**src/rtl/axi_chan_pkg.sv**
```systemverilog
// Shared channel definitions for the receive and transmit channel logic.
package axi_chan_pkg;

   // Channel handshake state, common to both channel directions.
   typedef enum logic [1:0] {
      RST     = 2'd0,
      EMPTY   = 2'd1,
      PARTIAL = 2'd2,
      FULL    = 2'd3
   } chan_state_t;

   // True when a channel in this state can take a beat from the transmitter.
   function automatic logic chan_can_accept(input chan_state_t st);
      return (st == EMPTY) || (st == PARTIAL);
   endfunction

endpackage : axi_chan_pkg

```
**src/rtl/rx_buffer.sv**
```systemverilog
// Receive storage: circular array with a tail write port and a head read port.
module rx_buffer
   import axi_chan_pkg::*;
#(
   parameter int unsigned WIDTH = 8,
   parameter int unsigned DEPTH = 4
) (
   input  logic             clk,
   input  logic             rst,
   input  logic             wr_en,
   input  logic [WIDTH-1:0] wr_data,
   input  logic             rd_en,
   output logic [WIDTH-1:0] rd_data
);

   localparam int unsigned PTR_W = $clog2(DEPTH);

   logic [WIDTH-1:0] mem_q [DEPTH];
   logic [PTR_W-1:0] wr_ptr_q, wr_ptr_d;
   logic [PTR_W-1:0] rd_ptr_q, rd_ptr_d;

   // Pointer advance; DEPTH is a power of two so the natural wrap is modulo DEPTH.
   always_comb begin
      wr_ptr_d = wr_ptr_q;
      rd_ptr_d = rd_ptr_q;
      if (wr_en) wr_ptr_d = wr_ptr_q + PTR_W'(1);
      if (rd_en) rd_ptr_d = rd_ptr_q + PTR_W'(1);
   end

   // Pointer registers; reset returns both to slot zero.
   always_ff @(posedge clk) begin
      if (rst) begin
         wr_ptr_q <= '0;
         rd_ptr_q <= '0;
      end else begin
         wr_ptr_q <= wr_ptr_d;
         rd_ptr_q <= rd_ptr_d;
      end
   end

   // Storage write; contents are deliberately left untouched by reset.
   always_ff @(posedge clk) begin
      if (wr_en) mem_q[wr_ptr_q] <= wr_data;
   end

   assign rd_data = mem_q[rd_ptr_q];

endmodule : rx_buffer

```
**src/rtl/rx_channel.sv**
```systemverilog
// Receive channel: VALID/READY bus handshake into a buffer drained by a local consumer.
module rx_channel
   import axi_chan_pkg::*;
#(
   parameter int unsigned WIDTH = 8,
   parameter int unsigned DEPTH = 4
) (
   input  logic                         ACLK,
   input  logic                         ARESET,
   input  logic                         VALID,
   input  logic [WIDTH-1:0]             xDATA,
   output logic                         READY,
   output logic [WIDTH-1:0]             rx_data,
   output logic                         rx_valid,
   input  logic                         rx_en,
   output logic [$clog2(DEPTH+1)-1:0]   rx_count
);

   localparam int unsigned CNT_W = $clog2(DEPTH + 1);

   chan_state_t       state_q, state_d;
   logic [CNT_W-1:0]  count_q, count_d;
   logic              ready_q, ready_d;
   logic              valid_q, valid_d;
   logic              push_c;
   logic              pop_c;

   // Handshakes use only registered READY/rx_valid; reset suppresses both.
   assign push_c = VALID && ready_q && !ARESET;
   assign pop_c  = valid_q && rx_en && !ARESET;

   // Next state, occupancy and the registered READY/rx_valid they imply.
   always_comb begin
      state_d = state_q;
      count_d = count_q;
      unique case (state_q)
         RST: begin
            state_d = EMPTY;
            count_d = '0;
         end
         EMPTY: begin
            if (push_c) begin
               state_d = PARTIAL;
               count_d = CNT_W'(1);
            end
         end
         PARTIAL: begin
            if (push_c && !pop_c) begin
               count_d = count_q + CNT_W'(1);
               if (count_q == CNT_W'(DEPTH - 1)) state_d = FULL;
            end else if (pop_c && !push_c) begin
               count_d = count_q - CNT_W'(1);
               if (count_q == CNT_W'(1)) state_d = EMPTY;
            end
         end
         FULL: begin
            if (pop_c) begin
               state_d = PARTIAL;
               count_d = CNT_W'(DEPTH - 1);
            end
         end
         default: begin
            state_d = RST;
            count_d = '0;
         end
      endcase
      if (ARESET) begin
         state_d = RST;
         count_d = '0;
      end
      ready_d = chan_can_accept(state_d);
      valid_d = (count_d != '0);
   end

   // State, occupancy and handshake output registers.
   always_ff @(posedge ACLK) begin
      if (ARESET) begin
         state_q <= RST;
         count_q <= '0;
         ready_q <= 1'b0;
         valid_q <= 1'b0;
      end else begin
         state_q <= state_d;
         count_q <= count_d;
         ready_q <= ready_d;
         valid_q <= valid_d;
      end
   end

   rx_buffer #(
      .WIDTH (WIDTH),
      .DEPTH (DEPTH)
   ) u_rx_buffer (
      .clk     (ACLK),
      .rst     (ARESET),
      .wr_en   (push_c),
      .wr_data (xDATA),
      .rd_en   (pop_c),
      .rd_data (rx_data)
   );

   assign READY    = ready_q;
   assign rx_valid = valid_q;
   assign rx_count = count_q;

endmodule : rx_channel

```
**config.mk**
```make
export PLATFORM = ihp-sg13g2
export DESIGN_NAME = rx_channel
export DESIGN_NICKNAME = d
export VERILOG_FILES = /design/src/rtl/axi_chan_pkg.sv /design/src/rtl/rx_buffer.sv /design/src/rtl/rx_channel.sv
export SDC_FILE = /design/constraint.sdc
export NUM_CORES = 1
export LEC_CHECK = 0
export BUFFER_PORTS_ARGS = -buffer_cell sg13g2_buf_2
export CORE_AREA = 20 20 118 121
export DETAILED_ROUTE_END_ITERATION = 10
export DIE_AREA = 0 0 138 141
export HOLD_SLACK_MARGIN = 0.03
export PLACE_DENSITY = 0.58
export SLEW_MARGIN = 20
export SYNTH_ARGS = -nofsm -noshare
export SYNTH_HDL_FRONTEND = slang
export SYNTH_SLANG_ARGS = --single-unit
```
**constraint.sdc**
```tcl
create_clock -name ACLK -period 1.1 [get_ports ACLK]
set_input_delay 0.055 -clock ACLK [delete_from_list [all_inputs] [get_ports ACLK]]
set_output_delay 0.055 -clock ACLK [all_outputs]
set_load 0.03 [all_outputs]
```
==> qor.txt, run 1 <==
Slew Limit Fails -> 0
Share of cells above drive strength 1 -> 0.179
CP peak stage delay -> 220 ps
First-pass GRT wire length -> 9930 µm
Final period util -> 0.964
Fraction of the mapped netlist area in simple logic gates -> 0.123
Yosys cell types -> 31
VDD IR max -> 3790 µV
Final Hold Viols -> 0
Inst Count DP -> 245
Initial Utilization -> 0.411
CP Cell Sequence -> nand3b_1, buf_1, nor4_2, nor3_1, a221oi_1, a21oi_1
Worst path slowest cell -> dfrbpq_2
Crit path capture type -> register
I/O pin cnt -> 25
ANT cells -> 0
DRC viols -> 0
Post-synthesis compound-gate area fraction -> 0.0498
Leakage -> 319 nW
DRT Pass-1 Iters -> 4
Initial DRC Count -> 104
Final Hold Slack -> 48.3 ps
Clock sinks -> 45
Fin cells -> 268
Slew Limit Headroom -> 0.890
RSZ-0062 raised after global routing -> true
Number of tapcells -> 0
Fin crit period -> 1060 ps
Worst Hold Class -> input port to register
Syn Std Cell Area -> 3930 µm²
Final setup viols -> 0
Synth Instances -> 170
Sequential fraction of the synthesis area -> 0.560
Number of max-cap violations -> 0
GR Overflow Total -> 0
Final wirelength -> 6260 µm
Worst skew pair latency -> 230 ps
Vias in the first global route -> 1586
Post-route ant nets -> 0
CTS tree -> done
WL per Instance -> 23.4 µm
Core area -> 9580 µm²
Row Count -> 26
FILL cells -> 548
RePlAce Congestion -> 0.508
Mapped Avg Cell Area -> 23.1 µm²
Max-fanout violation count -> 0
Crit path required time -> 1200 ps
CP Launch Type -> register
Clk_skew -> 5.51 ps
Cell family with most CP delay -> simple AND/OR/NAND/NOR gates
Tot Pwr -> 3.66 mW
Max Fclk -> 0.943 GHz
Status -> finished, final reports clean
# port buffers -> 24
Clock slew at reported path FFs -> 40 ps
Yosys warns -> 1
Chip height -> 141 µm
Total CTS buffers -> 9
Synth Register Bits -> 45
Post-DP HPWL -> 4680 µm
Die area -> 19500 µm²
Root buffer cell -> buf_4
Worst Path Max Fanout -> 6
Crit Path Class -> register to register
Pwr Density -> 755 nW/µm²
Pin count of the biggest net entering global routing -> 9
Most used DFF post-synth -> dfrbpq_1
Worst slew pin tran -> 276 ps
Max clock buf depth -> 2
Global Route Usage Sum -> 0.0469
Multiplexer area fraction after synthesis -> 0.225
Final net count -> 279
CTS H-tree depth -> 3
CP bufs+invs -> 1
Largest family of logic cells by synthesized area -> multiplexers
Initial antenna violation count -> 0
Vias per cell -> 5.55
Post-synthesis xor/xnor area fraction -> 0.0148
Die W -> 138 µm
Worst EP arrival -> 1170 ps
DR vias -> 1488
Area growth syn-to-layout -> 23.2%
-- cell usage after synthesis (all sizes together) (5+ instances only) --
cell | count | area (µm²)
dfrbpq | 45 | 2200
mux2 | 32 | 581
nand2 | 11 | 79.8
nor2 | 10 | 72.6
a21oi | 9 | 81.6
mux4 | 8 | 305
nor3 | 8 | 102
buf | 7 | 70.8
inv | 5 | 27.2
o21ai | 5 | 45.4
-- per-stage QoR --
step | cell area, µm² | util | setup WS [ps] | setup TNS [ps]
after floorplan | 4250 | - | 34.5 | 0
final | 4840 | 0.506 | 39.2 | 0
after global placement | 4530 | 0.473 | -11.7 | -11.7
after global routing | 4840 | 0.506 | -47.2 | -47.2
after CTS | 4740 | 0.495 | 51.4 | 0
after detailed placement | 4530 | 0.473 | -6.12 | -6.12
-- state kept, by name (all words and copies together), names as in the netlist, named ones only --
signal	count
u_rx_buffer.rd_ptr_q	2
READY	1
state_q	2
u_rx_buffer.mem_q	32
u_rx_buffer.wr_ptr_q	2
rx_valid	1
rx_count	3
-- layout make-up --
class                           instances  area [µm²]  area share
Sequential cell                        45        2210       0.456
Clock inverter                          3        16.3     0.00337
Tie cell                               45         327      0.0674
Multi-Input combinational cell        112        1640       0.338
Timing Repair Buffer                   49         499       0.103
Clock buffer                            9         131      0.0270
Inverter                                5        27.2     0.00562
-- logic make-up (layout without fill, tap and decap cells) --
logic type                after synthesis  after routing
and+or+nand+nor                        49             49
DFF                                    45             45
muxes                                  40             40
AOI/OAI and AO/OA                      19             19
buffers and inverters                  12             66
xor gates and xnor gates                4              4
other                                   1             45
-- placed cells by master, fill, tap and decap left out, types with 2 or more instances in the layout --
master / n
tiehi: 45
dfrbpq_1: 43
mux2_1: 32
buf_2: 27
buf_1: 12
nand2_1: 11
buf_4: 11
nor2_1: 10
a21oi_1: 9
mux4_1: 8
inv_1: 8
dlygate4sd3_1: 7
o21ai_1: 5
nor3_2: 4
nor3_1: 4
nand2b_1: 3
a221oi_1: 3
xnor2_1: 3
nand3b_1: 2
a21o_1: 2
or2_1: 2
and4_1: 2
nor4_2: 2
dfrbpq_2: 2
-- where the power goes --
part,switching (mW),total [mW],internal [mW]
sequential,0.0727,2.56,2.49
combinational,0.197,0.438,0.240
clock,0.354,0.663,0.309
-- final timing paths --
path,from,end,slack (ps),depth (start not counted)
setup reg to reg,rx_valid,rx_valid,40,6
hold / removal,xDATA[4],u_rx_buffer.mem_q[1][4],50,2
setup / recovery,rx_valid,rx_valid,40,6
hold reg to reg,u_rx_buffer.mem_q[2][7],u_rx_buffer.mem_q[2][7],320,1
-- timing repair --
| item | 4_1_cts | 5_1_grt |
|---|---|---|
| gates resized for setup | 2 | 4 |
| pin swaps | 1 | 1 |
| hold endpoints to repair | 5 | 11 |
| endpoints found under the setup margin | 6 | 4 |
| hold buffers | 3 | 4 |
| setup buffers | 1 | 3 |
-- per-layer routing --
layer   up-vias  track usage  wire length (µm)
Metal1      812            -                 -
Metal2      656        0.127              3560
Metal4        0            0               124
Metal3       20       0.0689              2580
Metal5        -            0                 0
(Power assumes the default switching activity.)
==> run 2: changes to the inputs <==
--- a/config.mk
+++ b/config.mk
@@ -5,12 +5,14 @@
 export SDC_FILE = /design/constraint.sdc
 export NUM_CORES = 1
 export LEC_CHECK = 0
+export ABC_AREA = 1
 export BUFFER_PORTS_ARGS = -buffer_cell sg13g2_buf_2
-export CORE_AREA = 20 20 118 121
+export CORE_AREA = 20 20 134 109
 export DETAILED_ROUTE_END_ITERATION = 10
-export DIE_AREA = 0 0 138 141
+export DIE_AREA = 0 0 154 129
 export HOLD_SLACK_MARGIN = 0.03
-export PLACE_DENSITY = 0.58
+export PLACE_DENSITY = 0.57
+export SKIP_LAST_GASP = 1
 export SLEW_MARGIN = 20
 export SYNTH_ARGS = -nofsm -noshare
 export SYNTH_HDL_FRONTEND = slang
==> qor.txt, run 2 <==
Status -> finished, final reports clean
Max reg flops -> 32 (unchanged)
Final period util -> 0.935 (-0.0289)
Hold Crit Endpoint -> u_rx_buffer.mem_q[3][2]
CP bufs+invs -> 0 (-1)
Critical R2R Capture -> rx_valid
Yosys warns -> 1 (unchanged)
FILL cells -> 575 (+4.9%)
Number of tapcells -> 0 (unchanged)
Worst Hold Class -> input port to register
Top cell type's share of synthesized area -> 0.556 (-0.00457)
Max clock buf depth -> 2 (unchanged)
Largest Register -> u_rx_buffer.mem_q
DRC viols -> 0 (unchanged)
Final wirelength -> 6810 µm (+8.8%)
CTS H-tree depth -> 3 (unchanged)
Chip height -> 129 µm (-8.5%)
Post-DP HPWL -> 5300 µm (+13%)
Post-route ant nets -> 0 (unchanged)
CTS tree -> done
VDD IR max -> 9180 µV (+140%)
Worst Path Max Fanout -> 8 (+2)
Die W -> 154 µm (+12%)
Row Count -> 22 (-15%)
Final Hold Viols -> 0 (unchanged)
Number of max-cap violations -> 0 (unchanged)
Total CTS buffers -> 9 (unchanged)
Final Hold Slack -> 57.0 ps (+8.62 ps)
Yosys cell types -> 22 (-29%)
Initial DRC Count -> 46 (-56%)
Synth Register Bits -> 45 (unchanged)
Clock slew at reported path FFs -> 50 ps (about the same)
DRT Pass-1 Iters -> 4 (unchanged)
Root buffer cell -> buf_4
CP Launch Type -> register
Max Fclk -> 0.972 GHz (+3.1%)
R2r setup slk -> 70 ps (+30 ps)
Final net count -> 366 (+31%)
GR Overflow Total -> 0 (unchanged)
RePlAce Congestion -> 0.486 (-4.3%)
Crit Path Class -> register to register
Worst EP arrival -> 1130 ps (-40 ps)
Design Area, Final -> 4810 µm² (-0.71%)
Syn Std Cell Area -> 3970 µm² (+0.83%)
Placed cell area -> 4580 µm² (+1.0%)
Die area -> 19900 µm² (+2.1%)
Initial antenna violation count -> 0 (unchanged)
Most used DFF post-synth -> dfrbpq_1
WHS Path Cells -> 3 (+1)
Synth Instances -> 258 (+52%)
Crit path required time -> 1200 ps (about the same)
Share of cells above drive strength 1 -> 0.177 (-0.00164)
Fin crit period -> 1030 ps (-31.8 ps)
Leakage -> 306 nW (-4.1%)
Hold Startpoint -> xDATA[2]
Clk_skew -> 4.78 ps (-0.722 ps)
Clock sinks -> 45 (unchanged)
CP peak stage delay -> 200 ps (-20 ps)
Core area -> 9460 µm² (-1.2%)
Largest cells by area after synthesis -> dfrbpq_1 (56%), nand2_1 (12%), a21oi_1 (6.9%)
First-pass GRT wire length -> 11100 µm (+12%)
I/O pin cnt -> 25 (unchanged)
DR vias -> 1875 (+26%)
# port buffers -> 24 (unchanged)
Sequential fraction of the synthesis area -> 0.556 (-0.00457)
Leading area contributor after synthesis -> dfrbpq_1
Slew Limit Fails -> 0 (unchanged)
Crit path capture type -> register
RR Startpoint -> READY
Initial Utilization -> 0.419 (+0.00849)
Register-to-Register Path Depth -> 9 (+3)
Worst path slowest cell -> dfrbpq_2
WL per Instance -> 19.2 µm (-18%)
Cell family with most CP delay -> simple AND/OR/NAND/NOR gates
Pwr Density -> 708 nW/µm² (-6.2%)
RSZ-0062 raised after global routing -> true
Vias in the first global route -> 1955 (+23%)
Worst skew pair latency -> 230 ps (about the same)
Mapped Avg Cell Area -> 15.4 µm² (-34%)
Synth top cells by count -> nand2_1 (64), dfrbpq_1 (45), a21oi_1 (30)
Slew Limit Headroom -> 0.926 (+0.0360)
Global Route Usage Sum -> 0.0503 (+0.00336)
Max-fanout violation count -> 0 (unchanged)
CP Cell Sequence -> nand2_2, nor2b_2, nand2_2, nand2_1, nand2_1, nand2_1, nand2_2, a21oi_2, nand3_1
ANT cells -> 0 (unchanged)
Pin count of the biggest net entering global routing -> 9 (unchanged)
Worst slew pin tran -> 186 ps (-90.4 ps)
Final setup viols -> 0 (unchanged)
Commonest non-fill, non-tap cell in the layout -> nand2_1
Vias per cell -> 5.28 (-4.9%)
Most frequent cells in the layout -> nand2_1 (64), tiehi (45), dfrbpq_1 (43)
Tot Pwr -> 3.41 mW (-6.9%)
Most numerous cell in the Yosys netlist -> nand2_1
Area growth syn-to-layout -> 21.3%
## run 2: metal layers
metal / global-route usage / wire [µm] / up-vias
Metal1: - / - / 1026
Metal3: 0.0880 / 3330 / 37
Metal4: 0 / 124 / 0
Metal5: 0 / 0 / -
Metal2: 0.117 / 3360 / 812
## run 2: worst max-delay path by stage
stage               start                       to  slack [ps]  cells past startpoint
global route        READY                 rx_valid         -60                      9
CTS                 READY                 rx_valid           4                      9
floorplan           READY  u_rx_buffer.mem_q[3][6]          50                      7
global placement    READY                 rx_valid          60                      9
detailed placement  READY  u_rx_buffer.mem_q[3][0]          20                      7
finish              READY                 rx_valid          70                      9
## run 2: report_power, final
| part | total [mW] | internal (mW) | switching [mW] |
|---|---|---|---|
| sequential | 2.43 | 2.39 | 0.0463 |
| clock | 0.668 | 0.309 | 0.359 |
| combinational | 0.305 | 0.116 | 0.189 |
| total | 3.41 | 2.81 | 0.595 |
## run 2: layout make-up
cell class	count	area (µm²)	area share
flip-flops and latches	45	2210	0.459
clock inverters	3	16.3	0.00339
clock buffers	9	131	0.0272
tie cells	45	327	0.0679
repair buffers	50	454	0.0943
multi-input cells	179	1530	0.319
inverters	24	142	0.0294
## run 2: kinds of logic (layout without fill, tap and decap cells)
logic type | count (synthesis) | count (layout) | synth area share
AND/OR/NAND/NOR | 113 | 113 | 0.227
AO/OA/AOI/OAI | 66 | 66 | 0.157
flip-flops | 45 | 45 | 0.556
buffers and inverters | 33 | 86 | 0.0576
other | 1 | 45 | 0.00183
## run 2: stage by stage
| step | util | setup TNS (ps) | setup WS (ps) | cells |
|---|---|---|---|---|
| 6_report | 0.508 | 0 | 71.0 | 355 |
| 2_1_floorplan | - | 0 | 54.7 | 302 |
| 3_5_place_dp | 0.484 | 0 | 21.3 | 338 |
| 5_1_grt | 0.508 | -61.6 | -61.6 | 355 |
| 3_3_place_gp | 0.484 | 0 | 64.0 | 338 |
| 4_1_cts | 0.502 | 0 | 4.14 | 351 |
## run 2: what timing repair did
action                                  in CTS  in global routing
endpoints found under the hold margin        2                  0
setup buffers                                0                  4
gates resized for setup                      1                 10
hold buffers                                 1                  0
endpoints found under the setup margin       2                 41
pin swaps                                    0                  3
## run 2: worst register-to-register path: stages, from the launching register on
cell	delay (ps)
dfrbpq_2	200
nand2_2	80
nor2b_2	160
nand2_2	100
nand2_1	70
nand2_1	50
nand2_1	50
nand2_2	50
a21oi_2	90
nand3_1	80
==> run 3: changes to the inputs <==
==> constraint.sdc (replaced) <==
create_clock -name ACLK -period 1.15 [get_ports ACLK]
set_input_delay 0.0575 -clock ACLK [delete_from_list [all_inputs] [get_ports ACLK]]
set_output_delay 0.0575 -clock ACLK [all_outputs]
set_load 0.03 [all_outputs]
==> qor.txt, run 3 (synthesized netlist as in run 2, its figures left out) <==
Status -> finished, final reports clean
First-pass GRT wire length -> 10800 µm (-2.7%)
WL Metal2 -> 3280 µm (-2.5%)
Design Area, Final -> 4750 µm² (-1.3%)
Core area -> 9460 µm² (unchanged)
Inst Count DP -> 336 (-0.59%)
Chip height -> 129 µm (unchanged)
Worst Hold Class -> input port to register
Clock slew at reported path FFs -> 50 ps (about the same)
Final period util -> 0.928 (-0.00713)
CP Cell Sequence -> nand2_2, nor2b_2, buf_1, nor2b_1, o21ai_1, nand2_1, nand2b_1, nand3_1
Largest Register -> u_rx_buffer.mem_q
CTS H-tree depth -> 3 (unchanged)
Share of cells above drive strength 1 -> 0.165 (-0.0122)
Crit path capture type -> register
WL per Instance -> 18.7 µm (-2.3%)
Final net count -> 362 (-1.1%)
ANT cells -> 0 (unchanged)
Worst path slowest cell -> dfrbpq_1
Post-route ant nets -> 0 (unchanged)
Row Count -> 22 (unchanged)
WL Metal4 -> 48 µm (-61%)
Final wirelength -> 6580 µm (-3.4%)
Die W -> 154 µm (unchanged)
RePlAce Congestion -> 0.484 (-0.47%)
Global Route Usage Sum -> 0.0493 (-0.000917)
Placed cell area -> 4560 µm² (-0.52%)
Number of tapcells -> 0 (unchanged)
Area growth syn-to-layout -> 19.7%
Core Util, Final -> 0.502 (-0.00671)
CP peak stage delay -> 200 ps (about the same)
Crit Path Class -> register to register
Max Fclk -> 0.937 GHz (-3.6%)
Fin cells -> 351 (-1.1%)
DR WL Metal3 -> 3250 µm (-2.2%)
Initial Utilization -> 0.419 (unchanged)
Fin crit period -> 1070 ps (+38.6 ps)
# port buffers -> 24 (unchanged)
Final Hold Viols -> 0 (unchanged)
Max clock buf depth -> 2 (unchanged)
Clk_skew -> 3.77 ps (-1.02 ps)
Pin count of the biggest net entering global routing -> 9 (unchanged)
DRC viols -> 0 (unchanged)
Vias in the first global route -> 1861 (-4.8%)
CP Launch Type -> register
Max layer used -> Metal4
Slew Limit Fails -> 0 (unchanged)
Root buffer cell -> buf_4
Clock sinks -> 45 (unchanged)
Worst Path Max Fanout -> 7 (-1)
Tot Pwr -> 3.25 mW (-4.5%)
Post-Route Setup TNS -> 0 ps (unchanged)
Pwr Density -> 685 nW/µm² (-3.2%)
Initial antenna violation count -> 0 (unchanged)
Leakage -> 310 nW (+1.3%)
Die area -> 19900 µm² (unchanged)
GR Overflow Total -> 0 (unchanged)
DRT Pass-1 Iters -> 4 (unchanged)
Number of max-cap violations -> 0 (unchanged)
Vias per cell -> 5.11 (-3.3%)
I/O pin cnt -> 25 (unchanged)
CTS tree -> done
Post-DP HPWL -> 5250 µm (-1.1%)
Final setup viols -> 0 (unchanged)
Most frequent cells in the layout -> nand2_1 (64), tiehi (45), dfrbpq_1 (44)
VDD IR max -> 7390 µV (-19%)
Initial DRC Count -> 31 (-33%)
Max-fanout violation count -> 0 (unchanged)
Total CTS buffers -> 9 (unchanged)
Crit path required time -> 1250 ps (+50 ps)
Worst EP arrival -> 1170 ps (+40 ps)
Worst skew pair latency -> 230 ps (about the same)
DR vias -> 1792 (-4.4%)
Slew Limit Headroom -> 0.914 (-0.0117)
Commonest non-fill, non-tap cell in the layout -> nand2_1
RSZ-0062 raised after global routing -> true
Worst slew pin tran -> 215 ps (+29.4 ps)
Max reg flops -> 32 (unchanged)
## run 3: per-stage QoR
step / setup WS, ps / hold WS (ps)
6_report: 82.5 / 55.9
5_1_grt: -67.7 / 46.5
4_1_cts: 20.4 / 49.2
3_5_place_dp: 36.2 / 246
3_3_place_gp: 94.0 / 240
2_1_floorplan: 105 / 186
## run 3: what timing repair did
item	in CTS	in global routing
hold buffers	1	0
gates resized for setup	0	5
setup buffers	0	2
endpoints found under the hold margin	2	0
setup endpoints to repair	0	30
## run 3: critical path, delay by kind of cell, from the launching register on
kind            cells  cell delay [ps]
compound gates      1              110
buf+inv             1              120
flops               1              200
simple gates        6              520
## run 3: worst paths after layout
check             cells past startpoint                       to                     from  slack (ps)
hold / removal                        3  u_rx_buffer.mem_q[3][2]                 xDATA[2]          60
hold reg to reg                       2  u_rx_buffer.mem_q[2][1]  u_rx_buffer.mem_q[2][1]         290
setup reg to reg                      8                 rx_valid                    READY          80
setup / recovery                      8                 rx_valid                    READY          80
## run 3: final cells by class
type / instances / area, µm²
multi-input combinational: 179 / 1530
tie: 45 / 327
inverter: 24 / 136
fill: 568 / 4710
sequential: 45 / 2210
timing repair buffer: 46 / 405
clock inverter: 3 / 16.3
clock buffer: 9 / 131
## run 3: metal layers
layer,GRT usage,vias to the layer above
Metal5,0,-
Metal1,-,1022
Metal2,0.112,755
Metal3,0.0884,15
Metal4,0,0
## run 3: where the power goes
| part | internal [mW] | switching [mW] |
|---|---|---|
| registers | 2.28 | 0.0436 |
| logic | 0.108 | 0.180 |
| clock network | 0.295 | 0.345 |
